`src/rtl/fx_16bit_band_combiner.sv`:
```
// Band combiner: per-band sign-magnitude gain, time-multiplexed MAC, saturating Q1.15 output.
// Optional macro FX_BAND_ROUND_EN selects round-half-away-from-zero instead of truncation.
module fx_16bit_band_combiner #(
  parameter int          NBANDS       = 4,
  parameter logic [15:0] GAIN_DEFAULT = 16'h7FFF,
  localparam int         AW           = $clog2(NBANDS)
) (
  input  logic                 clk_slow,
  input  logic                 rst,
  input  logic [16*NBANDS-1:0] band_in,
  input  logic                 in_valid,
  output logic                 in_ready,
  input  logic                 gain_we,
  input  logic [AW-1:0]        gain_addr,
  input  logic [15:0]          gain_wdata,
  output logic [15:0]          out_data,
  output logic                 out_valid,
  input  logic                 out_ready,
  output logic                 sat_flag
);

  typedef enum logic [1:0] {S_IDLE, S_MAC, S_OUT} state_t;

  state_t      r_state;
  logic        r_in_ready;
  logic        r_out_valid;
  logic [15:0] r_out_data;
  logic        r_sat;
  logic [AW-1:0] r_k;
  logic signed [33:0] r_acc;
  logic [15:0] r_gain  [NBANDS];
  logic [15:0] r_band  [NBANDS];
  logic [15:0] r_sgain [NBANDS];

  logic [15:0] w_gain_snap [NBANDS];
  logic        w_accept;
  logic [15:0] w_band;
  logic [15:0] w_gain;
  logic        w_psign;
  logic [29:0] w_pmag;
  logic signed [33:0] w_prod;
  logic signed [33:0] w_acc_next;
  logic [33:0] w_acc_abs;
  logic [33:0] w_rnd;
  logic [18:0] w_mag;
  logic        w_sat;
  logic [14:0] w_mag15;
  logic        w_sign;

  assign w_accept = in_valid && r_in_ready;

  // A gain written in the accept cycle must land in the snapshot too.
  always_comb begin
    for (int k = 0; k < NBANDS; k++) begin
      w_gain_snap[k] = r_gain[k];
      if (gain_we && gain_addr == AW'(k)) w_gain_snap[k] = gain_wdata;
    end
  end

  // 16'h8000 has zero magnitude, so negative zero contributes nothing.
  assign w_band     = r_band[r_k];
  assign w_gain     = r_sgain[r_k];
  assign w_psign    = w_band[15] ^ w_gain[15];
  assign w_pmag     = {15'd0, w_band[14:0]} * {15'd0, w_gain[14:0]};
  assign w_prod     = $signed({4'd0, w_pmag});
  assign w_acc_next = w_psign ? (r_acc - w_prod) : (r_acc + w_prod);

  assign w_acc_abs = r_acc[33] ? 34'(-r_acc) : 34'(r_acc);
`ifdef FX_BAND_ROUND_EN
  assign w_rnd = w_acc_abs + 34'd16384;
`else
  assign w_rnd = w_acc_abs;
`endif
  assign w_mag   = 19'(w_rnd >> 15);
  assign w_sat   = |w_mag[18:15];
  assign w_mag15 = w_sat ? 15'h7FFF : w_mag[14:0];
  assign w_sign  = r_acc[33] && (w_mag15 != 15'd0);

  // NOTE: sequential state uses non-blocking assignments so every register samples pre-edge values.
  always_ff @(posedge clk_slow) begin
    if (rst) begin
      r_state     <= S_IDLE;
      r_in_ready  <= 1'b0;
      r_out_valid <= 1'b0;
      r_out_data  <= 16'h0000;
      r_sat       <= 1'b0;
      r_k         <= '0;
      r_acc       <= '0;
      for (int k = 0; k < NBANDS; k++) r_gain[k] <= GAIN_DEFAULT;
    end else begin
      if (gain_we && int'(gain_addr) < NBANDS) r_gain[gain_addr] <= gain_wdata;
      case (r_state)
        S_IDLE: begin
          r_in_ready <= 1'b1;
          if (w_accept) begin
            r_in_ready <= 1'b0;
            r_acc      <= '0;
            r_k        <= '0;
            r_state    <= S_MAC;
          end
        end
        S_MAC: begin
          r_acc <= w_acc_next;
          if (r_k == AW'(NBANDS - 1)) r_state <= S_OUT;
          else                        r_k     <= r_k + AW'(1);
        end
        S_OUT: begin
          if (!r_out_valid) begin
            r_out_valid <= 1'b1;
            r_out_data  <= {w_sign, w_mag15};
            r_sat       <= w_sat;
          end else if (out_ready) begin
            r_out_valid <= 1'b0;
            r_in_ready  <= 1'b1;
            r_state     <= S_IDLE;
          end
        end
        default: r_state <= S_IDLE;
      endcase
    end
  end

  // NOTE: shadow registers carry no reset; they are always loaded before being read.
  always_ff @(posedge clk_slow) begin
    if (w_accept) begin
      for (int k = 0; k < NBANDS; k++) begin
        r_band[k]  <= band_in[16*k +: 16];
        r_sgain[k] <= w_gain_snap[k];
      end
    end
  end

  assign in_ready  = r_in_ready;
  assign out_valid = r_out_valid;
  assign out_data  = r_out_data;
  assign sat_flag  = r_sat;

endmodule

```
`config.mk`:
```
export PLATFORM = asap7
export DESIGN_NAME = fx_16bit_band_combiner
export DESIGN_NICKNAME = d
export VERILOG_FILES = /design/src/rtl/fx_16bit_band_combiner.sv
export SDC_FILE = /design/constraint.sdc
export NUM_CORES = 1
export LEC_CHECK = 0
export ABC_CLOCK_PERIOD_IN_PS = 1120
export BUFFER_PORTS_ARGS = -buffer_cell BUFx2_ASAP7_75t_R
export CAP_MARGIN = 20
export CORE_ASPECT_RATIO = 0.6
export CORE_MARGIN = 1
export CORE_UTILIZATION = 36
export CORNER = BC
export CTS_CLUSTER_DIAMETER = 25
export DETAILED_ROUTE_END_ITERATION = 16
export SLEW_MARGIN = 0
export SYNTH_ARGS = -nofsm -noshare
export SYNTH_HDL_FRONTEND = slang
export SYNTH_SLANG_ARGS = --single-unit
```
`constraint.sdc`:
```
# times in ps, capacitances in fF
create_clock -name clk_slow -period 1120 [get_ports clk_slow]
set_input_delay 112 -clock clk_slow [delete_from_list [all_inputs] [get_ports clk_slow]]
set_output_delay 112 -clock clk_slow [all_outputs]
set_load 2 [all_outputs]
```
==> impl_metrics.env, run 1 <==
export IMPL_area_growth_pct=2.94
export IMPL_fin_crit_sh_pct=94.7
export IMPL_first_global_vias=21500
export IMPL_ys_async_sr_fraction_pct=0
export IMPL_post_cts_resized=0
export IMPL_drc=0
export IMPL_final_seq_area_um2=73.2
export IMPL_slowest_stage="FAx1"
export IMPL_grt_ovfl_total=0
export IMPL_cp_top_family="adder cells"
export IMPL_die_w_um=42.1
export IMPL_cp_required_ps=1183
export IMPL_min_period_ps=1061
export IMPL_path_class="flip-flop to flip-flop"
export IMPL_hpwlAfterDp_um=5770
export IMPL_core_um2=952
export IMPL_fp_dieH_um=26.1
export IMPL_multi_input_comb_area_um2=246
export IMPL_start_kind="flip-flop"
export IMPL_htree_levels=1
export IMPL_clockRootBuffer="BUFx8"
export IMPL_synth_nets=3165
export IMPL_outcome="completed"
export IMPL_cp_end_kind="flip-flop"
export IMPL_cap_violations=0
export IMPL_use_m3_pct=13.2
export IMPL_grtUsageTotal_pct=7.95
export IMPL_wl_per_cell_um=2.36
export IMPL_drt_first_iter_violations=567
export IMPL_gr_usage_m2_pct=23.4
export IMPL_avgViaCountPerCell=7.83
export IMPL_cts_sinks=251
export IMPL_nets=3145
export IMPL_post_cts_setup_buffers=0
export IMPL_synth_cell_types=54
export IMPL_clock_skew_ps=10.0
export IMPL_drive_gt1_share_pct=34.3
export IMPL_critPathMaxStageDelay_ps=82
export IMPL_netlist_instances=2917
export IMPL_finalWeightedCongestion=0.577
export IMPL_syn_avg_cell_area_um2=0.119
export IMPL_numCtsBuffers=15
export IMPL_wirelength_um=7380
export IMPL_initial_utilization_pct=36.5
export IMPL_gr_usage_m4_pct=1.67
export IMPL_netlist_area_um2=348
export IMPL_path_max_fanout=27
export IMPL_cts_buffer_depth=3
export IMPL_fp_row_count=88
export IMPL_synth_top_flop_cell="DFFHQNx1"
export IMPL_vias=24500
export IMPL_fin_ws_ps=58.9
export IMPL_grt_pass1_wl_um=11500
export IMPL_rsz0062_at_grt="false"
export IMPL_die_area_um2=1100
export IMPL_worstMarginPinSlew_ps=235
export IMPL_max_slew_margin_pct=26.7
export IMPL_cts_tree="built"
export IMPL_num_fill_cells=4686
export IMPL_final_common_cell="INVx1"
export IMPL_final_setup_tns_ps=0
export IMPL_ys_ff_latch=251
export IMPL_antenna_cells=0
export IMPL_clk_pin_slew_ps=15
export IMPL_cp_common_cell="FAx1"
export IMPL_slew_violations=0
export IMPL_numPortBuffers=105
export IMPL_hold_violations=0
export IMPL_grt_start_max_net_pins=72
export IMPL_final_cell_mix="INVx1, DFFHQNx1, AO21x1, NAND2x1, AND2x2"
export IMPL_firstDrtPassIters=4
export IMPL_ys_warn_count=1
export IMPL_setup_viol=0
export IMPL_dp_slack_ps=74.6
export IMPL_fmaxAchievable_mhz=942
export IMPL_crit_arrival_ps=1124
export IMPL_cts_hold_buf=0
export IMPL_clk_latency_ps=70
export IMPL_io_pins=106
export IMPL_ys_seq_area_share_pct=21.1
export IMPL_cp_buffers_inverters=5
export IMPL_busiest_layer="M2"
export IMPL_ant_nets=0
export IMPL_hp_class="flip-flop to flip-flop"
layout make-up:
type                    instances  area share [%]
multi-input cells            2138            68.7
flip-flops and latches        251            20.5
inverters                     362            4.45
repair buffers                129            2.87
well taps                     221            1.80
clock buffers                  21            1.44
clock inverters                 5           0.306
through the flow:
step           util [%]  instance area (um^2)  cells  hold WS, ps
2_1_floorplan         -                   348   2917         34.7
3_5_place_dp       36.9                   351   3100         36.0
6_report           37.6                   358   3127         36.2
4_1_cts            37.6                   358   3126         36.2
3_3_place_gp       36.9                   351   3099         35.7
5_1_grt            37.6                   358   3127         37.6
Yosys cell counts (102+ instances only):
library cell	n	share of area (%)
OR2x2	102	2.6
XNOR2x2	142	6.6
AND3x1	114	2.9
BUFx2	155	3.3
OA21x2	116	3.4
AND2x2	227	5.7
AO21x1	246	6.2
FAx1	161	9.5
INVx1	360	4.5
NAND2x1	242	6.1
NOR2x1	185	4.7
DFFHQNx1	251	21
state kept, by name, summed over array words and instances, names as in the netlist, named ones only:
register and count:
r_k 2, r_gain 64, r_sgain 64, r_state 2, out_data 16, in_ready 1
r_acc 34, sat_flag 1, r_band 64, out_valid 1
worst reg2reg max path: cells and delay by family, from the launching register on:
| family | cells | stage delay (ps) |
|---|---|---|
| adders and majority gates | 6 | 263 |
| DFF | 1 | 68 |
| buffers and inverters | 5 | 90 |
| and+or+nand+nor | 10 | 256 |
| xor gates and xnor gates | 4 | 137 |
| AOI/OAI and AO/OA | 8 | 242 |
path summary, 6_finish.rpt:
path                                    start       endpoint  slack, ps  cells past startpoint
worst max-delay path                flip-flop      r_acc[32]         59                     33
worst min-delay path            r_sgain[2][4]  r_sgain[2][4]         36                      1
worst max register to register      flip-flop      r_acc[32]         59                     33
worst min register to register  r_sgain[2][4]  r_sgain[2][4]         36                      1
metal layers:
layer / share of wire [%] / wire [um]
M4: 8.8 / 651
M2: 49 / 3600
M3: 41 / 3010
M5: 1.6 / 117
M6: 0 / 0
M7: 0 / 0
logic make-up (layout without fill, tap and decap cells):
group | Yosys count | in the layout | synth area share (%)
and+or+nand+nor | 1064 | 1064 | 27.9
adders and majority gates | 208 | 208 | 11.2
AOI/OAI and AO/OA | 664 | 664 | 22.2
buffers and inverters | 528 | 517 | 8.27
xor gates and xnor gates | 202 | 202 | 9.33
DFF | 251 | 251 | 21.1
Power of run 1 is not shown: default switching activity piles up to over one toggle a cycle in this logic, so the estimate is an artifact.
==> inputs of run 2 (changes only) <==
--- a/config.mk
+++ b/config.mk
@@ -5,7 +5,7 @@
 export SDC_FILE = /design/constraint.sdc
 export NUM_CORES = 1
 export LEC_CHECK = 0
-export ABC_CLOCK_PERIOD_IN_PS = 1120
+export ABC_CLOCK_PERIOD_IN_PS = 1096
 export BUFFER_PORTS_ARGS = -buffer_cell BUFx2_ASAP7_75t_R
 export CAP_MARGIN = 20
 export CORE_ASPECT_RATIO = 0.6
@@ -13,6 +13,7 @@
 export CORE_UTILIZATION = 36
 export CORNER = BC
 export CTS_CLUSTER_DIAMETER = 25
+export CTS_CLUSTER_SIZE = 40
 export DETAILED_ROUTE_END_ITERATION = 16
 export SLEW_MARGIN = 0
 export SYNTH_ARGS = -nofsm -noshare
==> constraint.sdc (replaced) <==
# times in ps, capacitances in fF
create_clock -name clk_slow -period 1096 [get_ports clk_slow]
set_input_delay 109.6 -clock clk_slow [delete_from_list [all_inputs] [get_ports clk_slow]]
set_output_delay 109.6 -clock clk_slow [all_outputs]
set_load 2 [all_outputs]
==> impl_metrics.env, run 2 (synthesized netlist as in run 1, its figures left out) <==
export IMPL_htree_levels=1
export IMPL_post_cts_resized=0
export IMPL_clockRootBuffer="BUFx8"
export IMPL_clock_skew_ps=9.39
export IMPL_fin_ws_ps=62.1
export IMPL_finalWeightedCongestion=0.580
export IMPL_cap_violations=0
export IMPL_slew_violations=0
export IMPL_rsz0062_at_grt="false"
export IMPL_cts_buffer_depth=3
export IMPL_wirelength_um=7370
export IMPL_post_cts_setup_buffers=0
export IMPL_outcome="completed"
export IMPL_avgViaCountPerCell=7.81
export IMPL_drive_gt1_share_pct=34.2
export IMPL_path_class="flip-flop to flip-flop"
export IMPL_critPathMaxStageDelay_ps=80
export IMPL_clk_latency_ps=68
export IMPL_final_setup_tns_ps=0
export IMPL_drc=0
export IMPL_fin_crit_sh_pct=94.3
export IMPL_cp_common_cell="FAx1"
export IMPL_wl_per_cell_um=2.36
export IMPL_cp_required_ps=1161
export IMPL_first_global_vias=21500
export IMPL_clk_pin_slew_ps=23
export IMPL_cts_hold_buf=0
export IMPL_crit_arrival_ps=1099
export IMPL_min_period_ps=1034
export IMPL_hold_violations=0
export IMPL_max_slew_margin_pct=28.9
export IMPL_initial_utilization_pct=36.5
export IMPL_vias=24400
export IMPL_final_common_cell="INVx1"
export IMPL_antenna_cells=0
export IMPL_ant_nets=0
export IMPL_grt_ovfl_total=0
export IMPL_hp_class="flip-flop to flip-flop"
export IMPL_slowest_stage="FAx1"
export IMPL_numPortBuffers=105
export IMPL_worstMarginPinSlew_ps=228
export IMPL_fmaxAchievable_mhz=967
export IMPL_gr_usage_m2_pct=23.5
export IMPL_top_regs="r_band: 64 flops, r_gain: 64 flops, r_sgain: 64 flops"
export IMPL_cp_end_kind="flip-flop"
export IMPL_final_cell_mix="INVx1, DFFHQNx1, AO21x1, NAND2x1, AND2x2"
export IMPL_gr_usage_m4_pct=1.57
export IMPL_cts_tree="built"
export IMPL_fp_dieH_um=26.1
export IMPL_numCtsBuffers=10
export IMPL_setup_viol=0
export IMPL_grt_pass1_wl_um=11500
export IMPL_busiest_layer="M2"
export IMPL_grt_start_max_net_pins=76
export IMPL_fp_row_count=88
export IMPL_start_kind="flip-flop"
export IMPL_cts_sinks=251
export IMPL_die_area_um2=1100
export IMPL_path_max_fanout=37
export IMPL_core_um2=952
export IMPL_firstDrtPassIters=4
export IMPL_dp_slack_ps=71.9
export IMPL_hpwlAfterDp_um=5760
export IMPL_die_w_um=42.1
export IMPL_drt_first_iter_violations=587
export IMPL_area_growth_pct=2.46
export IMPL_grtUsageTotal_pct=7.97
export IMPL_use_m3_pct=13.2
export IMPL_nets=3147
export IMPL_postLayoutCoreUtil_pct=37.4
export IMPL_io_pins=106
run 2: cell count changes in the layout (fill, tap and decap cells not counted), sizes merged:
cell | before | now
BUF | 150 | 148
INV | 365 | 362
run 2: routing by layer:
layer | wire [um] | vias up | share of wire (%)
M1 | - | 9241 | -
M2 | 3580 | 13800 | 49
M3 | 3010 | 1205 | 41
M4 | 651 | 123 | 8.8
M5 | 125 | 0 | 1.7
M6 | 0 | 0 | 0
M7 | 0 | - | 0
run 2: area by class of cell:
class / instances / area [um^2]
fill: 4636 / 596
multi-input combinational: 2138 / 246
sequential: 251 / 73.2
inverter: 362 / 15.9
timing repair buffer: 136 / 10.9
tap: 221 / 6.44
clock buffer: 12 / 3.16
clock inverter: 2 / 0.787
run 2: final timing paths:
kind / start / to / slack, ps / depth (start not counted)
worst max register to register: flip-flop / r_acc[32] / 62 / 33
worst min-delay path: r_sgain[2][2] / r_sgain[2][2] / 36 / 1
worst max-delay path: flip-flop / r_acc[32] / 62 / 33
worst min register to register: r_sgain[2][2] / r_sgain[2][2] / 36 / 1
run 2: metrics by stage:
stage	hold slack, ps	cell area (um^2)	cells
after floorplan	34.7	348	2917
after detailed placement	36.0	352	3106
after global placement	35.7	352	3106
after CTS	36.0	356	3120
after global routing	38.0	356	3122
final	36.2	356	3122
run 2: worst max-delay path, delay by kind of cell (launching register included):
family                     cells  cell delay (ps)
buffers and inverters          5               83
AOI/OAI and AO/OA              8              224
xor gates and xnor gates       4              136
DFF                            1               55
adders and majority gates      6              261
and+or+nand+nor               10              243
Power of run 2 is left out for the same reason.
==> inputs of run 3 (changes only) <==
--- a/config.mk
+++ b/config.mk
@@ -8,7 +8,7 @@
 export ABC_CLOCK_PERIOD_IN_PS = 1096
 export BUFFER_PORTS_ARGS = -buffer_cell BUFx2_ASAP7_75t_R
 export CAP_MARGIN = 20
-export CORE_ASPECT_RATIO = 0.6
+export CORE_ASPECT_RATIO = 1.25
 export CORE_MARGIN = 1
 export CORE_UTILIZATION = 36
 export CORNER = BC
==> impl_metrics.env, run 3 (synthesized netlist as in run 1, its figures left out) <==
export IMPL_path_class="flip-flop to flip-flop"
export IMPL_fp_row_count=128
export IMPL_drive_gt1_share_pct=34.1
export IMPL_cts_hold_buf=0
export IMPL_grt_ovfl_total=0
export IMPL_firstDrtPassIters=4
export IMPL_reg2regPathDepth=35
export IMPL_setup_viol=0
export IMPL_first_global_vias=21600
export IMPL_final_setup_tns_ps=0
export IMPL_grtUsageTotal_pct=7.70
export IMPL_cap_violations=0
export IMPL_hold_violations=0
export IMPL_numPortBuffers=105
export IMPL_num_fill_cells=4877
export IMPL_wl_per_cell_um=2.19
export IMPL_post_cts_setup_buffers=0
export IMPL_hpwlAfterDp_um=5640
export IMPL_fmaxAchievable_mhz=956
export IMPL_min_path_cells=1
export IMPL_dp_slack_ps=52.7
export IMPL_worstMarginPinSlew_ps=365
export IMPL_cts_sinks=251
export IMPL_cp_depth=35
export IMPL_htree_levels=1
export IMPL_core_um2=959
export IMPL_clockRootBuffer="BUFx8"
export IMPL_top_regs="r_band: 64 flops, r_gain: 64 flops, r_sgain: 64 flops"
export IMPL_area_growth_pct=3.24
export IMPL_cts_tree="built"
export IMPL_nets=3146
export IMPL_fin_crit_sh_pct=95.5
export IMPL_finalWeightedCongestion=0.580
export IMPL_cp_buffers_inverters=6
export IMPL_outcome="finished with violations"
export IMPL_clk_latency_ps=70
export IMPL_cp_top_family="adder cells"
export IMPL_fin_ws_ps=49.5
export IMPL_hp_class="flip-flop to flip-flop"
export IMPL_cp_end_kind="flip-flop"
export IMPL_die_area_um2=1090
export IMPL_die_w_um=29.8
export IMPL_crit_arrival_ps=1112
export IMPL_cp_common_cell="FAx1"
export IMPL_slowest_stage="FAx1"
export IMPL_max_slew_margin_pct=-14.1
export IMPL_initial_utilization_pct=36.2
export IMPL_wirelength_um=7050
export IMPL_avgViaCountPerCell=7.26
export IMPL_final_cell_mix="INVx1, DFFHQNx1, AO21x1, NAND2x1, AND2x2"
export IMPL_ant_nets=0
export IMPL_numCtsBuffers=10
export IMPL_violations="max-slew violations"
export IMPL_final_common_cell="INVx1"
export IMPL_start_kind="flip-flop"
export IMPL_drc=0
export IMPL_dr_wl_m3_um=3880
export IMPL_r2r_slack_ps=50
export IMPL_vias=23400
export IMPL_fp_dieH_um=36.7
export IMPL_clock_skew_ps=10.0
export IMPL_path_max_fanout=15
export IMPL_cts_buffer_depth=3
export IMPL_cp_required_ps=1161
export IMPL_critPathMaxStageDelay_ps=79
export IMPL_slew_violations=49
export IMPL_drt_first_iter_violations=488
export IMPL_wl_m4_um=324
export IMPL_io_pins=106
export IMPL_antenna_cells=0
export IMPL_rsz0062_at_grt="false"
export IMPL_min_period_ps=1046
export IMPL_grt_start_max_net_pins=116
export IMPL_clk_pin_slew_ps=27
export IMPL_grt_pass1_wl_um=11200
export IMPL_post_cts_resized=0
export IMPL_top_layer="M5"
export IMPL_routedLengthm2_um=2730
run 3: final cells by class:
type	count	area [um^2]	share of cell area, %
Clock buffer	12	3.16	0.882
Sequential cell	251	73.2	20.4
Clock inverter	2	0.554	0.154
Multi-Input combinational cell	2138	246	68.5
Tap cell	321	9.36	2.61
Timing Repair Buffer	135	10.9	3.04
Inverter	362	15.9	4.44
run 3: final timing paths:
path	from	end
worst max register to register	flip-flop	r_acc[32]
worst min register to register	r_sgain[0][4]	r_sgain[0][4]
worst min-delay path	r_sgain[0][4]	r_sgain[0][4]
worst max-delay path	flip-flop	r_acc[32]
run 3: metal layers:
metal  vias up  GRT usage [%]
M7           -              0
M6           0              0
M5           0           1.01
M4          97          0.861
M3         760           17.8
M2       13300           17.1
M1        9243              -
run 3: worst reg2reg max path, delay by kind of cell (launching register included):
family	cells	stage delay (ps)
buf+inv	6	110
compound gates	8	210
simple gates	11	258
fa+ha+maj	6	265
xor+xnor	4	137
flops	1	65
run 3: per-stage QoR:
| step | hold WS (ps) | std cells | instance area, um^2 | utilization (%) |
|---|---|---|---|---|
| after floorplan | 34.7 | 2917 | 348 | - |
| after global placement | 35.8 | 3205 | 355 | 37.0 |
| after detailed placement | 36.1 | 3206 | 355 | 37.0 |
| after CTS | 36.2 | 3220 | 359 | 37.4 |
| after global routing | 37.3 | 3221 | 359 | 37.4 |
| final | 36.4 | 3221 | 359 | 37.4 |
Power of run 3 is left out for the same reason.
